<file path="config.mk">
export PLATFORM = asap7
export DESIGN_NAME = cg_writeback_sequencer
export DESIGN_NICKNAME = d
export VERILOG_FILES = /design/src/rtl/cg_pkg.sv /design/src/rtl/wb_line_fifo.sv /design/src/rtl/cg_writeback_sequencer.sv
export SDC_FILE = /design/constraint.sdc
export NUM_CORES = 2
export LEC_CHECK = 0
export BUFFER_PORTS_ARGS = -buffer_cell BUFx2_ASAP7_75t_R
export CAP_MARGIN = 10
export CORE_MARGIN = 1
export CORE_UTILIZATION = 35
export CORNER = TC
export DETAILED_ROUTE_END_ITERATION = 16
export PLACE_DENSITY = 0.61
export SYNTH_ARGS = -nofsm -noshare
export SYNTH_HDL_FRONTEND = slang
export SYNTH_HIERARCHICAL = 1
export SYNTH_MINIMUM_KEEP_SIZE = 0
export SYNTH_SLANG_ARGS = --single-unit
</file>
<file path="constraint.sdc">
# times in ps, capacitances in fF
create_clock -name clk -period 1390 [get_ports clk]
set_clock_uncertainty 20 [all_clocks]
set_input_delay 139 -clock clk [delete_from_list [all_inputs] [get_ports clk]]
set_output_delay 139 -clock clk [all_outputs]
set_load 0.5 [all_outputs]
</file>
<file path="src/rtl/cg_pkg.sv">
// Shared types and defaults for the CG writeback sequencer.
package cg_pkg;

    localparam int unsigned NO_OF_UNITS   = 8;
    localparam int unsigned ELEMENT_WIDTH = 64;
    localparam int unsigned LINE_WIDTH    = NO_OF_UNITS * ELEMENT_WIDTH;

    typedef enum logic [1:0] {
        IDLE  = 2'd0,
        RUN   = 2'd1,
        DRAIN = 2'd2,
        DONE  = 2'd3
    } wb_state_t;

    typedef logic [LINE_WIDTH-1:0] line_t;

endpackage

</file>
<file path="src/rtl/wb_line_fifo.sv">
// Synchronous result-line FIFO; FIFO_DEPTH must be a power of two, at least 2.
module wb_line_fifo
    import cg_pkg::*;
#(
    parameter int unsigned Width      = $bits(line_t),
    parameter int unsigned FIFO_DEPTH = 4,
    localparam int unsigned PtrW      = $clog2(FIFO_DEPTH),
    localparam int unsigned CntW      = PtrW + 1
) (
    input  logic             clk,
    input  logic             reset,
    input  logic             push,
    input  logic             pop,
    input  logic [Width-1:0] din,
    output logic [Width-1:0] dout,
    output logic [CntW-1:0]  count,
    output logic             full,
    output logic             empty
);

    logic [Width-1:0] mem_q [FIFO_DEPTH];
    logic [PtrW-1:0]  wr_ptr_q, wr_ptr_d;
    logic [PtrW-1:0]  rd_ptr_q, rd_ptr_d;
    logic [CntW-1:0]  count_q, count_d;

    // Pointer and occupancy update; a simultaneous push and pop leave count unchanged.
    always_comb begin
        wr_ptr_d = wr_ptr_q;
        rd_ptr_d = rd_ptr_q;
        count_d  = count_q;
        if (push) wr_ptr_d = wr_ptr_q + PtrW'(1);
        if (pop)  rd_ptr_d = rd_ptr_q + PtrW'(1);
        if (push && !pop) begin
            count_d = count_q + CntW'(1);
        end else if (pop && !push) begin
            count_d = count_q - CntW'(1);
        end
    end

    // Pointer/count registers with synchronous reset.
    always_ff @(posedge clk) begin
        if (reset) begin
            wr_ptr_q <= '0;
            rd_ptr_q <= '0;
            count_q  <= '0;
        end else begin
            wr_ptr_q <= wr_ptr_d;
            rd_ptr_q <= rd_ptr_d;
            count_q  <= count_d;
        end
    end

    // Line storage; contents need no reset since occupancy gates every read.
    always_ff @(posedge clk) begin
        if (push) mem_q[wr_ptr_q] <= din;
    end

    assign dout  = mem_q[rd_ptr_q];
    assign count = count_q;
    assign full  = (count_q == CntW'(FIFO_DEPTH));
    assign empty = (count_q == '0);

endmodule

</file>
<file path="src/rtl/cg_writeback_sequencer.sv">
// Writeback sequencer for one CG vector memory write port.
// Optional build macro CG_WB_OVERRUN_CHECK_EN adds a sticky `overrun` output.
module cg_writeback_sequencer
    import cg_pkg::*;
#(
    parameter int unsigned no_of_units               = NO_OF_UNITS,
    parameter int unsigned element_width             = ELEMENT_WIDTH,
    parameter int unsigned memory_read_address_width = 32,
    parameter int unsigned FIFO_DEPTH                = 4,
    localparam int unsigned LineW                    = no_of_units * element_width,
    localparam int unsigned CntW                     = $clog2(FIFO_DEPTH) + 1
) (
    input  logic                                 clk,
    input  logic                                 reset,
    input  logic                                 start,
    input  logic [31:0]                          total,
    input  logic                                 result_valid,
    input  logic [LineW-1:0]                     result_data,
    output logic                                 result_ready,
    input  logic                                 mem_stall,
    output logic                                 result_mem_we,
    output logic [memory_read_address_width-1:0] result_mem_counter,
    output logic [LineW-1:0]                     result_mem_data,
    output logic                                 read_again,
    output logic                                 busy,
`ifdef CG_WB_OVERRUN_CHECK_EN
    output logic                                 overrun,
`endif
    output logic                                 vector_done
);

    wb_state_t state_q, state_d;
    logic [31:0] lines_q, lines_d;
    logic [31:0] accept_cnt_q, accept_cnt_d;
    logic [31:0] wr_idx_q, wr_idx_d;
    logic        we_q, we_d;
    logic        read_again_q, read_again_d;
    logic        last_q, last_d;
    logic [memory_read_address_width-1:0] counter_q, counter_d;
    logic [LineW-1:0] data_q, data_d;

    logic             fifo_push, fifo_pop, fifo_full, fifo_empty;
    logic [LineW-1:0] fifo_dout;
    logic [CntW-1:0]  fifo_count;

    logic active, accept, can_write, bypass, fire, is_last_idx;

    wb_line_fifo #(
        .Width      (LineW),
        .FIFO_DEPTH (FIFO_DEPTH)
    ) u_fifo (
        .clk   (clk),
        .reset (reset),
        .push  (fifo_push),
        .pop   (fifo_pop),
        .din   (result_data),
        .dout  (fifo_dout),
        .count (fifo_count),
        .full  (fifo_full),
        .empty (fifo_empty)
    );

    // Handshake and write-issue decode. An empty FIFO is bypassed so an accepted
    // line reaches the memory on the very next cycle.
    always_comb begin
        active       = (state_q == RUN) || (state_q == DRAIN);
        result_ready = (state_q == RUN) && (fifo_count < CntW'(FIFO_DEPTH))
                       && (accept_cnt_q < lines_q);
        accept       = result_valid && result_ready;
        can_write    = active && !mem_stall;
        fifo_pop     = can_write && !fifo_empty;
        bypass       = can_write && fifo_empty && accept;
        fifo_push    = accept && !bypass && !fifo_full;
        fire         = fifo_pop || bypass;
        is_last_idx  = (wr_idx_q == lines_q - 32'd1);
    end

    // FSM next state, counters and registered write strobes.
    always_comb begin
        state_d      = state_q;
        lines_d      = lines_q;
        accept_cnt_d = accept_cnt_q;
        wr_idx_d     = wr_idx_q;
        counter_d    = counter_q;
        data_d       = data_q;
        we_d         = fire;
        read_again_d = fire && !is_last_idx;
        last_d       = fire && is_last_idx;

        if (fire) begin
            counter_d = memory_read_address_width'(wr_idx_q);
            data_d    = fifo_empty ? result_data : fifo_dout;
            wr_idx_d  = is_last_idx ? 32'd0 : wr_idx_q + 32'd1;
        end
        if (accept) accept_cnt_d = accept_cnt_q + 32'd1;

        unique case (state_q)
            IDLE: begin
                if (start) begin
                    lines_d      = total / no_of_units;
                    accept_cnt_d = '0;
                    wr_idx_d     = '0;
                    counter_d    = '0;
                    state_d      = (lines_d == 32'd0) ? DONE : RUN;
                end
            end
            RUN: begin
                if (accept && (accept_cnt_q + 32'd1 == lines_q)) state_d = DRAIN;
            end
            DRAIN: begin
                // last_q marks that the write now on the port is the final line.
                if (last_q && fifo_empty) state_d = DONE;
            end
            DONE: begin
                state_d = IDLE;
            end
            default: state_d = IDLE;
        endcase
    end

    // State registers with synchronous reset.
    always_ff @(posedge clk) begin
        if (reset) begin
            state_q      <= IDLE;
            lines_q      <= '0;
            accept_cnt_q <= '0;
            wr_idx_q     <= '0;
            counter_q    <= '0;
            data_q       <= '0;
            we_q         <= 1'b0;
            read_again_q <= 1'b0;
            last_q       <= 1'b0;
        end else begin
            state_q      <= state_d;
            lines_q      <= lines_d;
            accept_cnt_q <= accept_cnt_d;
            wr_idx_q     <= wr_idx_d;
            counter_q    <= counter_d;
            data_q       <= data_d;
            we_q         <= we_d;
            read_again_q <= read_again_d;
            last_q       <= last_d;
        end
    end

`ifdef CG_WB_OVERRUN_CHECK_EN
    logic overrun_q, overrun_d;

    // Sticky flag for lines offered when no more can be accepted.
    always_comb begin
        overrun_d = overrun_q;
        if (result_valid && (!active || (accept_cnt_q == lines_q))) overrun_d = 1'b1;
    end

    // Overrun register with synchronous reset.
    always_ff @(posedge clk) begin
        if (reset) overrun_q <= 1'b0;
        else       overrun_q <= overrun_d;
    end

    assign overrun = overrun_q;
`endif

    assign result_mem_we      = we_q;
    assign result_mem_counter = counter_q;
    assign result_mem_data    = data_q;
    assign read_again         = read_again_q;
    assign busy               = active;
    assign vector_done        = (state_q == DONE);

endmodule
</file>
<file path="asap7_excerpts/config.mk">
# Excerpt of asap7/config.mk
# The design's config.mk overrides what is set with ?=.
export DONT_USE_CELLS          = *x1p*_ASAP7* *xp*_ASAP7*
export DONT_USE_CELLS          += SDF* ICG*
export PLACE_DENSITY ?= 0.60
export MIN_ROUTING_LAYER       ?= M2
export MIN_CLK_ROUTING_LAYER   ?= M4
export MAX_ROUTING_LAYER       ?= M7
</file>
<file path="asap7_excerpts/tech.lef">
# Excerpt of asap7/lef/asap7_tech_1x_201209.lef
LAYER M1
  TYPE ROUTING ;
  DIRECTION VERTICAL ;
  PITCH 0.036 ;
  WIDTH 0.018 ;
END M1
LAYER M2
  TYPE ROUTING ;
  DIRECTION HORIZONTAL ;
  WIDTH 0.018 ;
  PITCH 0.045 0.036 ;
END M2
LAYER M3
  TYPE ROUTING ;
  DIRECTION VERTICAL ;
  PITCH 0.036 ;
  WIDTH 0.018 ;
END M3
LAYER M4
  TYPE ROUTING ;
  DIRECTION HORIZONTAL ;
  PITCH 0.048 ;
  WIDTH 0.024 ;
END M4
LAYER M5
  TYPE ROUTING ;
  DIRECTION VERTICAL ;
  PITCH 0.048 ;
  WIDTH 0.024 ;
END M5
LAYER M6
  TYPE ROUTING ;
  DIRECTION HORIZONTAL ;
  PITCH 0.064 ;
  WIDTH 0.032 ;
END M6
LAYER M7
  TYPE ROUTING ;
  DIRECTION VERTICAL ;
  PITCH 0.064 ;
  WIDTH 0.032 ;
  TYPE ROUTING ;
  DIRECTION VERTICAL ;
END M7
# Excerpt of asap7/lef/asap7sc7p5t_28_R_1x_220121a.lef
SITE asap7sc7p5t
  CLASS CORE ;
  SIZE 0.054 BY 0.270 ;
END asap7sc7p5t
</file>
<file path="asap7_excerpts/setRC.tcl">
# Excerpt of asap7/setRC.tcl
# Resistance in kohm and capacitance in fF, per um of wire. Final timing uses extracted values instead.
set_layer_rc -layer M2 -resistance 4.62311E-02 -capacitance 1.84542E-01
set_layer_rc -layer M3 -resistance 3.63251E-02 -capacitance 1.53955E-01
set_layer_rc -layer M4 -resistance 2.03083E-02 -capacitance 1.89434E-01
set_layer_rc -layer M5 -resistance 1.93005E-02 -capacitance 1.71593E-01
set_layer_rc -layer M6 -resistance 1.18619E-02 -capacitance 1.76146E-01
set_layer_rc -layer M7 -resistance 1.25311E-02 -capacitance 1.47030E-01
set_wire_rc -signal -resistance 3.23151E-02 -capacitance 1.73323E-01
set_wire_rc -clock -resistance 5.13971E-02 -capacitance 1.44549E-01
</file>
<file path="asap7_excerpts/cells.lib">
/* Excerpt of the cell library that the flow read, with its values unchanged. It holds, for a
   selection of cell families, the type with the most instances after synthesis. It also covers part
   of the worst setup path after layout. Delay tables are given for some arcs of that path, cut to
   the rows and columns near its slews and loads. Where several tables fit an arc's edges, the
   slowest sets its delay; tables that set no delay on this path are left out. Units and nominal
   conditions, the same in each file, are given once. Other cells, attributes and tables are
   omitted. */
/* asap7/lib/NLDM/asap7sc7p5t_AO_RVT_TT_nldm_211120.lib.gz */
library (asap7sc7p5t_AO_RVT_TT_nldm_211120) {
  delay_model : table_lookup;
  capacitive_load_unit (1,ff);
  leakage_power_unit : "1pW";
  time_unit : "1ps";
  voltage_unit : "1V";
  nom_temperature : 25;
  nom_voltage : 0.7;
  operating_conditions (PVT_0P7V_25C) {
    process : 1;
    temperature : 25;
    voltage : 0.7;
  }
  lu_table_template (delay_template_7x7_x1) {
    variable_1 : input_net_transition;
    variable_2 : total_output_net_capacitance;
  }
  cell (AO21x1_ASAP7_75t_R) {
    area : 0.08748;
    leakage_power () {
      value : 121.333;
    }
    pin (Y) {
      direction : output;
      function : "(A1 * A2) + (B)";
    }
    pin (A1) {
      direction : input;
      capacitance : 0.556025;
    }
    pin (A2) {
      direction : input;
      capacitance : 0.57002;
    }
    pin (B) {
      direction : input;
      capacitance : 0.570737;
    }
  }
  cell (AO21x2_ASAP7_75t_R) {
    area : 0.10206;
    pin (Y) {
      direction : output;
      function : "(A1 * A2) + (B)";
      timing () {
        related_pin : "B";
        timing_sense : positive_unate;
        timing_type : combinational;
        when : "(!A1 * A2)";
        cell_fall (delay_template_7x7_x1) {
          index_1 ("40, 80");
          index_2 ("1.44, 2.88, 5.76");
          values ( \
            "34.1224, 37.5864, 43.2999", \
            "41.351, 45.0152, 50.9748" \
          );
        }
      }
    }
    pin (A1) {
      direction : input;
      capacitance : 0.556339;
    }
    pin (A2) {
      direction : input;
      capacitance : 0.5718;
    }
    pin (B) {
      direction : input;
      capacitance : 0.572446;
    }
  }
}
/* asap7/lib/NLDM/asap7sc7p5t_OA_RVT_TT_nldm_211120.lib.gz */
library (asap7sc7p5t_OA_RVT_TT_nldm_211120) {
  lu_table_template (delay_template_7x7_x1) {
    variable_1 : input_net_transition;
    variable_2 : total_output_net_capacitance;
  }
  cell (OA211x2_ASAP7_75t_R) {
    area : 0.11664;
    pin (Y) {
      direction : output;
      function : "(A1 * B * C) + (A2 * B * C)";
      timing () {
        related_pin : "C";
        timing_sense : positive_unate;
        timing_type : combinational;
        when : "(A1 * A2 * B)";
        cell_fall (delay_template_7x7_x1) {
          index_1 ("10, 20, 40");
          index_2 ("1.44, 2.88, 5.76");
          values ( \
            "38.6479, 42.7264, 49.1665", \
            "42.104, 46.1781, 52.5883", \
            "49.774, 53.8421, 60.2916" \
          );
        }
      }
    }
    pin (A1) {
      direction : input;
      capacitance : 0.488092;
    }
    pin (A2) {
      direction : input;
      capacitance : 0.516908;
    }
    pin (B) {
      direction : input;
      capacitance : 0.393812;
    }
    pin (C) {
      direction : input;
      capacitance : 0.404454;
    }
  }
}
/* asap7/lib/NLDM/asap7sc7p5t_SEQ_RVT_TT_nldm_220123.lib */
library (asap7sc7p5t_SEQ_RVT_TT_nldm_220123) {
  cell (DFFHQNx1_ASAP7_75t_R) {
    area : 0.2916;
    leakage_power () {
      value : 229.737;
    }
    pin (QN) {
      direction : output;
      function : "IQN";
    }
    pin (CLK) {
      direction : input;
      capacitance : 0.474736;
    }
    pin (D) {
      direction : input;
      capacitance : 0.558822;
    }
    ff (IQN,IQNN) {
      clocked_on : "CLK";
      next_state : "!D";
    }
  }
}
/* asap7/lib/NLDM/asap7sc7p5t_SIMPLE_RVT_TT_nldm_211120.lib.gz */
library (asap7sc7p5t_SIMPLE_RVT_TT_nldm_211120) {
  lu_table_template (delay_template_7x7_x1) {
    variable_1 : input_net_transition;
    variable_2 : total_output_net_capacitance;
  }
  cell (AND4x1_ASAP7_75t_R) {
    area : 0.10206;
    pin (Y) {
      direction : output;
      function : "(A * B * C * D)";
      timing () {
        related_pin : "C";
        timing_sense : positive_unate;
        timing_type : combinational;
        cell_rise (delay_template_7x7_x1) {
          index_1 ("20, 40");
          index_2 ("2.88, 5.76, 11.52");
          values ( \
            "43.0939, 55.3747, 78.5189", \
            "46.5106, 58.8373, 81.9957" \
          );
        }
      }
    }
    pin (A) {
      direction : input;
      capacitance : 0.59462;
    }
    pin (B) {
      direction : input;
      capacitance : 0.552521;
    }
    pin (C) {
      direction : input;
      capacitance : 0.549304;
    }
    pin (D) {
      direction : input;
      capacitance : 0.567779;
    }
  }
  cell (NOR2x1_ASAP7_75t_R) {
    area : 0.08748;
    leakage_power () {
      value : 82.0628;
    }
    pin (Y) {
      direction : output;
      function : "(!A * !B)";
    }
    pin (A) {
      direction : input;
      capacitance : 1.00136;
    }
    pin (B) {
      direction : input;
      capacitance : 1.01718;
    }
  }
  cell (NOR3x1_ASAP7_75t_R) {
    area : 0.16038;
    pin (Y) {
      direction : output;
      function : "(!A * !B * !C)";
      timing () {
        related_pin : "B";
        timing_sense : negative_unate;
        timing_type : combinational;
        cell_rise (delay_template_7x7_x1) {
          index_1 ("20, 40");
          index_2 ("0.72, 1.44, 2.88");
          values ( \
            "15.1788, 18.3247, 24.1091", \
            "18.3293, 22.1281, 28.8839" \
          );
        }
      }
    }
    pin (A) {
      direction : input;
      capacitance : 1.31584;
    }
    pin (B) {
      direction : input;
      capacitance : 1.27821;
    }
    pin (C) {
      direction : input;
      capacitance : 1.2352;
    }
  }
  cell (OR3x1_ASAP7_75t_R) {
    area : 0.08748;
    pin (Y) {
      direction : output;
      function : "(A) + (B) + (C)";
      timing () {
        related_pin : "C";
        timing_sense : positive_unate;
        timing_type : combinational;
        cell_fall (delay_template_7x7_x1) {
          index_1 ("5, 10, 20");
          index_2 ("1.44, 2.88, 5.76");
          values ( \
            "31.5357, 37.4773, 47.77", \
            "32.6708, 38.621, 48.8835", \
            "34.7543, 40.6799, 50.9759" \
          );
        }
      }
    }
    pin (A) {
      direction : input;
      capacitance : 0.591509;
    }
    pin (B) {
      direction : input;
      capacitance : 0.553062;
    }
    pin (C) {
      direction : input;
      capacitance : 0.553348;
    }
  }
}
</file>
# Yosys cells after proc, flatten, opt, wreduce, memory -nomap -nowiden
# Memories as Yosys holds them, arrays and structs flattened. A register that Yosys moved wholly into a read port is not among the register bits.
# Index checks and enable logic that the tools add are counted.
[word_totals]
ff_bits = 649
mem_bits_rw = 2048
inputBits = 549
word_cells = 83
mem_count = 1
[mem_list]
columns = ["name", "depth", "word_bits", "read_ports", "rd_clocked_by_memory_dff", "write_ports", "line_no", "rtl"]
rows = [
  ["u_fifo.mem_q", 4, 512, 1, 1, 1, "wb_line_fifo.sv:21", "logic [Width-1:0] mem_q [FIFO_DEPTH];"],
]
[op_classes]
n_addsub = 7
magnitude_cmp = 2
eq_ne = 9
muxes = 22
reduce_logical = 30
[op_table]
columns = ["cell", "count"]
rows = [
  ["$mux W512", 1],
  ["$mux W32", 10],
  ["$add A32 B1 Y32 const B", 2],
  ["$eq A32 B29 Y1", 1],
  ["$eq A32 B32 Y1", 1],
  ["$logic_not A32 Y1", 1],
  ["$lt A32 B29 Y1", 1],
  ["$sub A29 B1 Y30 const B", 1],
  ["$logic_and A1 B1 Y1", 15],
  ["$mux W2", 6],
  ["$pmux W2 S4", 1],
  ["$logic_not A1 Y1", 7],
  ["$mux W3", 2],
  ["$add A2 B1 Y2 const B", 2],
  ["$eq A2 B2 Y1 const B", 2],
  ["$ne A2 B1 Y1 const B", 2],
  ["$add A3 B1 Y3 const B", 1],
  ["$eq A3 B3 Y1 const B", 1],
  ["$logic_not A3 Y1", 1],
  ["$lt A3 B3 Y1 const B", 1],
  ["$reduce_and A3 Y1", 1],
  ["$sub A3 B1 Y3 const B", 1],
  ["$eq A2 B1 Y1 const B", 1],
  ["$logic_not A2 Y1", 1],
  ["5 further kinds", 7],
]

# Logic depth before layout (Yosys ltp)
[depth]
depth_word = 12
ltp_mapped = 15

# By module
# Netlist, hierarchy kept.
[by_module_without_submodules]
columns = ["module", "n_inst", "cells_per_inst", "area_per_inst_um2"]
rows = [
  ["wb_line_fifo", 1, 10574, 1348.912],
  ["cg_writeback_sequencer", 1, 4364, 521.279],
]

# Worst setup path after synthesis
# OpenSTA, ideal clock, no wires.
[synth_timing]
kind = "reg-to-reg"
start = "register lines_q[26]"
end = "register u_fifo.wr_ptr_q[1]"
setup_ps = 18.7
arrival_time_ps = 452.3
slack_ps = 899.0
path_stages_with_launch = 15
path_buffers = 5
period_less_slack_ps = 491.0
path_cell_list = "DFFHQNx1 XNOR2x1 OA211x2 AND4x2 OA211x2 OR3x1 NOR3x1 AND4x1 BUFx6f AND3x1 BUFx10 BUFx12f BUFx12f BUFx6f OA21x2"
[synth_between]
elab_chain_cells = 7
[synth_lines]
columns = ["element", "line_no", "rtl"]
rows = [
  ["start, declared", "cg_writeback_sequencer.sv:33", "logic [31:0] lines_q, lines_d;"],
  ["start signal, assigned", "cg_writeback_sequencer.sv:135", "lines_q <= lines_d;"],
  ["$lt A32 B29 Y1 *", "cg_writeback_sequencer.sv:68", "&& (accept_cnt_q < lines_q);"],
  ["$logic_and A1 B1 Y1 *", "cg_writeback_sequencer.sv:68", ""],
  ["net result_ready", "cg_writeback_sequencer.sv:19", "output logic result_ready,"],
  ["$logic_and A1 B1 Y1 *", "cg_writeback_sequencer.sv:69", "accept = result_valid && result_ready;"],
  ["$logic_and A1 B1 Y1", "cg_writeback_sequencer.sv:72", "bypass = can_write && fifo_empty && accept;"],
  ["$logic_not A1 Y1", "cg_writeback_sequencer.sv:73", "fifo_push = accept && !bypass && !fifo_full;"],
  ["$logic_and A1 B1 Y1 * (2 in series)", "cg_writeback_sequencer.sv:73", ""],
  ["net fifo_push", "cg_writeback_sequencer.sv:42", "logic fifo_push, fifo_pop, fifo_full, fifo_empty;"],
  ["end signal, assigned", "wb_line_fifo.sv:47", "wr_ptr_q <= wr_ptr_d;"],
  ["end, declared", "wb_line_fifo.sv:22", "logic [PtrW-1:0] wr_ptr_q, wr_ptr_d;"],
]
# The timed path passes the listed nets; every way through them passes the cells marked *.
# A chain may end at the register's enable or synchronous reset.

# Final worst setup path
[layout_timing]
start = "register lines_q[22]"
end = "memory u_fifo/mem_q[1][411] (netlist name)"
[layout_between]
elab_chain_cells = 9
[layout_lines]
columns = ["element", "line_no", "rtl"]
rows = [
  ["$lt A32 B29 Y1 *", "cg_writeback_sequencer.sv:68", ""],
  ["$logic_and A1 B1 Y1 *", "cg_writeback_sequencer.sv:68", ""],
  ["$logic_and A1 B1 Y1 *", "cg_writeback_sequencer.sv:69", ""],
  ["$logic_and A1 B1 Y1", "cg_writeback_sequencer.sv:72", ""],
  ["$logic_not A1 Y1", "cg_writeback_sequencer.sv:73", ""],
  ["$logic_and A1 B1 Y1 * (2 in series)", "cg_writeback_sequencer.sv:73", ""],
  ["net fifo_push", "cg_writeback_sequencer.sv:42", ""],
  ["$mux W1 *", "wb_line_fifo.sv:55", "if (push) mem_q[wr_ptr_q] <= din;"],
  ["$mux W1 (implied by the code) *", "wb_line_fifo.sv:55", ""],
  ["end, declared", "wb_line_fifo.sv:21", ""],
]
# Marked as above.

# The excerpt's cells in the synthesized netlist
[synth_cell_usage]
columns = ["cell", "count", "area_um2"]
rows = [
  ["DFFHQNx1", 2699, 787.028],
  ["AO21x1", 2627, 229.810],
  ["NOR2x1", 2587, 226.311],
  ["OA211x2", 1108, 129.237],
  ["AO21x2", 979, 99.917],
  ["OR3x1", 59, 5.161],
  ["AND4x1", 21, 2.143],
  ["NOR3x1", 5, 0.802],
  ["other types (38)", 4853, 389.782],
  ["total", 14938, 1870.191],
]

# Worst setup path after layout, arc by arc
# Loads are pin plus wire capacitance. Wire resistance can move a delay away from a plain table lookup.
[layout_path_start]
kind = "reg-to-reg"
launch_clk_at_ps = 130.6
[layout_arcs]
columns = ["cell", "pins", "edge_in_out", "wire_delay_in_ps", "input_slew_ps", "fanout", "output_load_fF", "arc_delay_ps", "t_out_ps"]
rows = [
  ["DFFHQNx1", "CLK to QN", "rise to rise", 0.0, 16.9, 11, 10.90, 95.9, 226.5],
  ["XNOR2x2", "B to Y", "rise to fall", 3.0, 110.9, 2, 1.82, 51.8, 281.2],
  ["AND2x2", "B to Y", "fall to fall", 0.1, 15.1, 2, 1.40, 22.4, 303.7],
  ["AND4x1", "A to Y", "fall to fall", 0.1, 10.1, 3, 1.69, 19.4, 323.2],
  ["OA211x2", "C to Y", "fall to fall", 0.1, 15.3, 1, 0.67, 38.3, 361.6],
  ["OR3x1", "C to Y", "fall to fall", 0.1, 12.8, 3, 2.64, 38.0, 399.7],
  ["NOR3x1", "B to Y", "fall to rise", 0.3, 25.4, 2, 2.86, 25.0, 425.0],
  ["AND4x1", "C to Y", "rise to rise", 0.8, 34.1, 9, 8.99, 70.2, 496.0],
  ["AND3x4", "A to Y", "rise to rise", 0.9, 88.8, 32, 42.52, 62.0, 558.9],
  ["BUFx3", "A to Y", "rise to rise", 13.1, 119.1, 56, 56.31, 90.4, 662.4],
  ["BUFx10", "A to Y", "rise to rise", 6.2, 194.4, 104, 105.16, 69.1, 737.8],
  ["NOR2x1", "B to Y", "rise to fall", 110.2, 350.2, 1, 0.68, 37.5, 885.5],
  ["AO21x2", "B to Y", "fall to fall", 0.0, 47.8, 1, 0.70, 33.7, 919.2],
]
[layout_capture]
arrival_time_ps = 919.3
required_ps = 1483.6
slack_ps = 564.4

==> out/results.md <==
| Quantity | Value | Unit |
| --- | --- | --- |
| Cells after synthesis | 14900 | - |
| Post-layout util | 37.8 | % |
| Placeable core area | 5330 | µm² |
| Count of port buffers added during placement | 1094 | - |
| Vias after detailed routing | 125000 | - |
| Cell area after technology mapping | 1870 | µm² |
| Fill count | 25400 | - |
| Vias in the first global route | 110000 | - |
| Total clock buffers created by CTS | 159 | - |
| Critical Setup Path Class | flop to flop | - |
| Most common cell after layout, fill and taps aside | DFFHQNx1 | - |
| Antenna Diode Count | 0 | - |
| Post-synth net total | 15500 | - |
| Measured slew at the worst slew-check pin | 421 | ps |
| Detailed-route wire length per cell | 2.67 | µm |
| Via count normalized by instance count | 7.41 | - |
| Count of maximum capacitance violations | 0 | - |
| Storage element area | 787 | µm² |
| Maximum vdd drop | 1.59 | mV |
| Total track usage | 9.14 | % |
| Number of remaining DRC errors | 0 | - |
| YS warnings | 33 | - |
| Number of slew-limit violations in the final report | 194 | - |
| Number of distinct library cells after synthesis | 46 | - |
| Fraction of layout instances using a drive strength above 1 | 31.6 | % |
| CP Data Arrival Time | 919 | ps |
| Wire length of the first global-routing pass | 65500 | µm |
| Sink Count | 2699 | - |
| Combined area of the multi-input logic cells | 887 | µm² |
| Number of hold violations in the final report | 0 | - |
| Required arrival time at the worst endpoint | 1484 | ps |
| Cell area power density | 4010 | nW/µm² |
| Critical path startpoint category | flop | - |
| Largest net degree at the start of global routing | 168 | - |
| Synthesized area per cell | 0.125 | µm² |
| Placer's final routability congestion estimate | 0.568 | - |
| CTS H-tree depth | 4 | - |
| Chip width | 75.1 | µm |
| Critical Path End Type | flop | - |
| Commonest non-fill, non-tap cells in the layout | DFFHQNx1, AO21x1, NOR2x1 | - |
| Pre-Repair DR Iteration Count | 5 | - |
| Proportion of register bits with asynchronous set or reset after synthesis | 0 | % |
| TritonCTS clock tree | done | - |
| IO Pins | 1098 | - |
| Synthesized flop and latch total | 2699 | - |
| Worst slew margin | -31.7 | % |
| Post-detail-place hpwl | 28600 | µm |
| Setup violations, final | 0 | - |
| Effective utilization at floorplan | 35.1 | % |
| Flip-flop cell with the highest count after synthesis | DFFHQNx1 | - |
| Maximum fanout count along the critical path | 104 | - |
| Post-layout min period | 826 | ps |
| Root Driver | BUFx16f | - |
| Overall die area | 5640 | µm² |
| Area added between synthesis and finish | 7.60 | % |
| Maximum buffer depth of the clock tree | 4 | - |
| Leak pwr | 1880 | nW |
| Highest Clock Rate | 1210 | MHz |
| Violations in the final reports | slew limit | - |
| Share of the clock period used by the worst path | 59.4 | % |
| Overall routed net length | 45000 | µm |
| Outcome | finished with violations | - |
| Worst skew pair latency | 131 | ps |
| Portion of the post-synthesis area used by sequential elements | 42.1 | % |
| Routed Antenna Nets | 0 | - |
| Clock transition at the registers of the reported paths | 20 | ps |
| DIE HEIGHT | 75.1 | µm |
| Setup TNS | 0 | ps |
| Final worst hold slack | 32.8 | ps |
| Number of core rows | 270 | - |
| Net count, final | 16500 | - |
| RSZ-0062 raised after global routing | no | - |
| Post_cts resized | 0 | - |
| Worst min-delay path class | input port to flop | - |
| Global-route congestion overflow total | 0 | - |
| DRT iter0 DRCs | 2669 | - |
==> final timing paths <==
path                    start                    to  slack [ps]  cells after the start
max               lines_q[22]  u_fifo/mem_q[1][411]         564                     12
min          result_data[508]  u_fifo/mem_q[0][508]          33                      3
max reg2reg       lines_q[22]  u_fifo/mem_q[1][411]         564                     12
min reg2reg  accept_cnt_q[31]      accept_cnt_q[31]          42                      1
==> sequential cells by signal, indices dropped and copies added, names as in the netlist, 3 cells and up, named ones only <==
signal	cells
u_fifo/mem_q	2048
u_fifo/count	3
lines_q	29
accept_cnt_q	32
result_mem_counter	32
result_mem_data	512
wr_idx_q	32
==> routing by layer <==
metal / track usage (%) / routed length [µm]
M7: 0 / 0
M6: 0 / 0
M4: 2.62 / 3620
M3: 18.0 / 20700
M2: 21.9 / 19000
M5: 2.07 / 1710
==> synth_stat cells, types with 2 or more instances <==
| cell | count | area share, % |
|---|---|---|
| INVx1 | 1644 | 3.8 |
| NOR2x1 | 2587 | 12 |
| OAI22x1 | 2 | 0.016 |
| AND5x1 | 9 | 0.056 |
| OR2x2 | 31 | 0.15 |
| AO21x2 | 979 | 5.3 |
| DFFHQNx1 | 2699 | 42 |
| OA21x2 | 22 | 0.12 |
| AND2x2 | 557 | 2.6 |
| BUFx6f | 274 | 2.1 |
| XNOR2x2 | 74 | 0.63 |
| AO211x2 | 6 | 0.075 |
| BUFx12f | 73 | 1.0 |
| XOR2x2 | 24 | 0.21 |
| OR4x1 | 34 | 0.19 |
| NAND2x1 | 1119 | 5.2 |
| AND4x1 | 21 | 0.11 |
| AO32x1 | 7 | 0.044 |
| AND3x1 | 68 | 0.32 |
| OA211x2 | 1108 | 6.9 |
| NOR3x1 | 5 | 0.043 |
| BUFx2 | 558 | 2.2 |
| XNOR2x1 | 4 | 0.037 |
| AO22x1 | 10 | 0.070 |
| BUFx3 | 176 | 0.82 |
| AO31x2 | 2 | 0.025 |
| AOI211x1 | 6 | 0.056 |
| OR3x1 | 59 | 0.28 |
| AOI21x1 | 8 | 0.050 |
| BUFx4f | 74 | 0.46 |
| BUFx10 | 3 | 0.033 |
| AO21x1 | 2627 | 12 |
| AND3x2 | 2 | 0.011 |
| OA31x2 | 2 | 0.023 |
| OAI21x1 | 33 | 0.21 |
| OR5x1 | 15 | 0.094 |
| NAND3x1 | 7 | 0.060 |
==> critical path: stages, from the launching register on <==
cell	delay, ps
DFFHQNx1	96
XNOR2x2	52
AND2x2	22
AND4x1	19
OA211x2	38
OR3x1	38
NOR3x1	25
AND4x1	70
AND3x4	62
BUFx3	90
BUFx10	69
NOR2x1	37
AO21x2	34
==> timing repair <==
item	CTS	global route
endpoints found under the hold margin	2077	0
setup buffers	0	0
hold buffers	703	0
setup endpoints to repair	0	0
==> final cells by class <==
| class | instances | area share, % |
|---|---|---|
| Clock buffer | 256 | 4.17 |
| Clock inverter | 32 | 0.307 |
| Inverter | 1646 | 3.59 |
| Multi-Input combinational cell | 9434 | 44.1 |
| Sequential cell | 2699 | 39.1 |
| Tap cell | 812 | 1.18 |
| Timing Repair Buffer | 1963 | 7.56 |
==> cells by family after synthesis <==
logic type | count (synthesis) | share of synthesized area, %
simple gates | 4517 | 21.3
buf+inv | 2805 | 10.5
flops | 2699 | 42.1
compound gates | 4815 | 25.3
xor+xnor | 102 | 0.878
==> report_power, final <==
group	total [mW]	internal [mW]	leakage, nW	switching, mW
Clock	2.23	1.35	140	0.875
Combinational	2.17	1.31	1150	0.867
Sequential	3.67	3.27	595	0.406
Total	8.07	5.92	1880	2.15
==> per-stage QoR <==
| stage | instance area, µm² | instances | setup WS [ps] | power (mW) |
|---|---|---|---|---|
| floorplan | 1870 | 14900 | 899 | 5.63 |
| global placement | 1870 | 15800 | 632 | 5.86 |
| detailed placement | 1870 | 15800 | 630 | 5.87 |
| CTS | 2010 | 16800 | 610 | 8.10 |
| global route | 2010 | 16800 | 560 | 8.31 |
| finish | 2010 | 16800 | 564 | 8.07 |
Power figures use the tool's default switching activity.
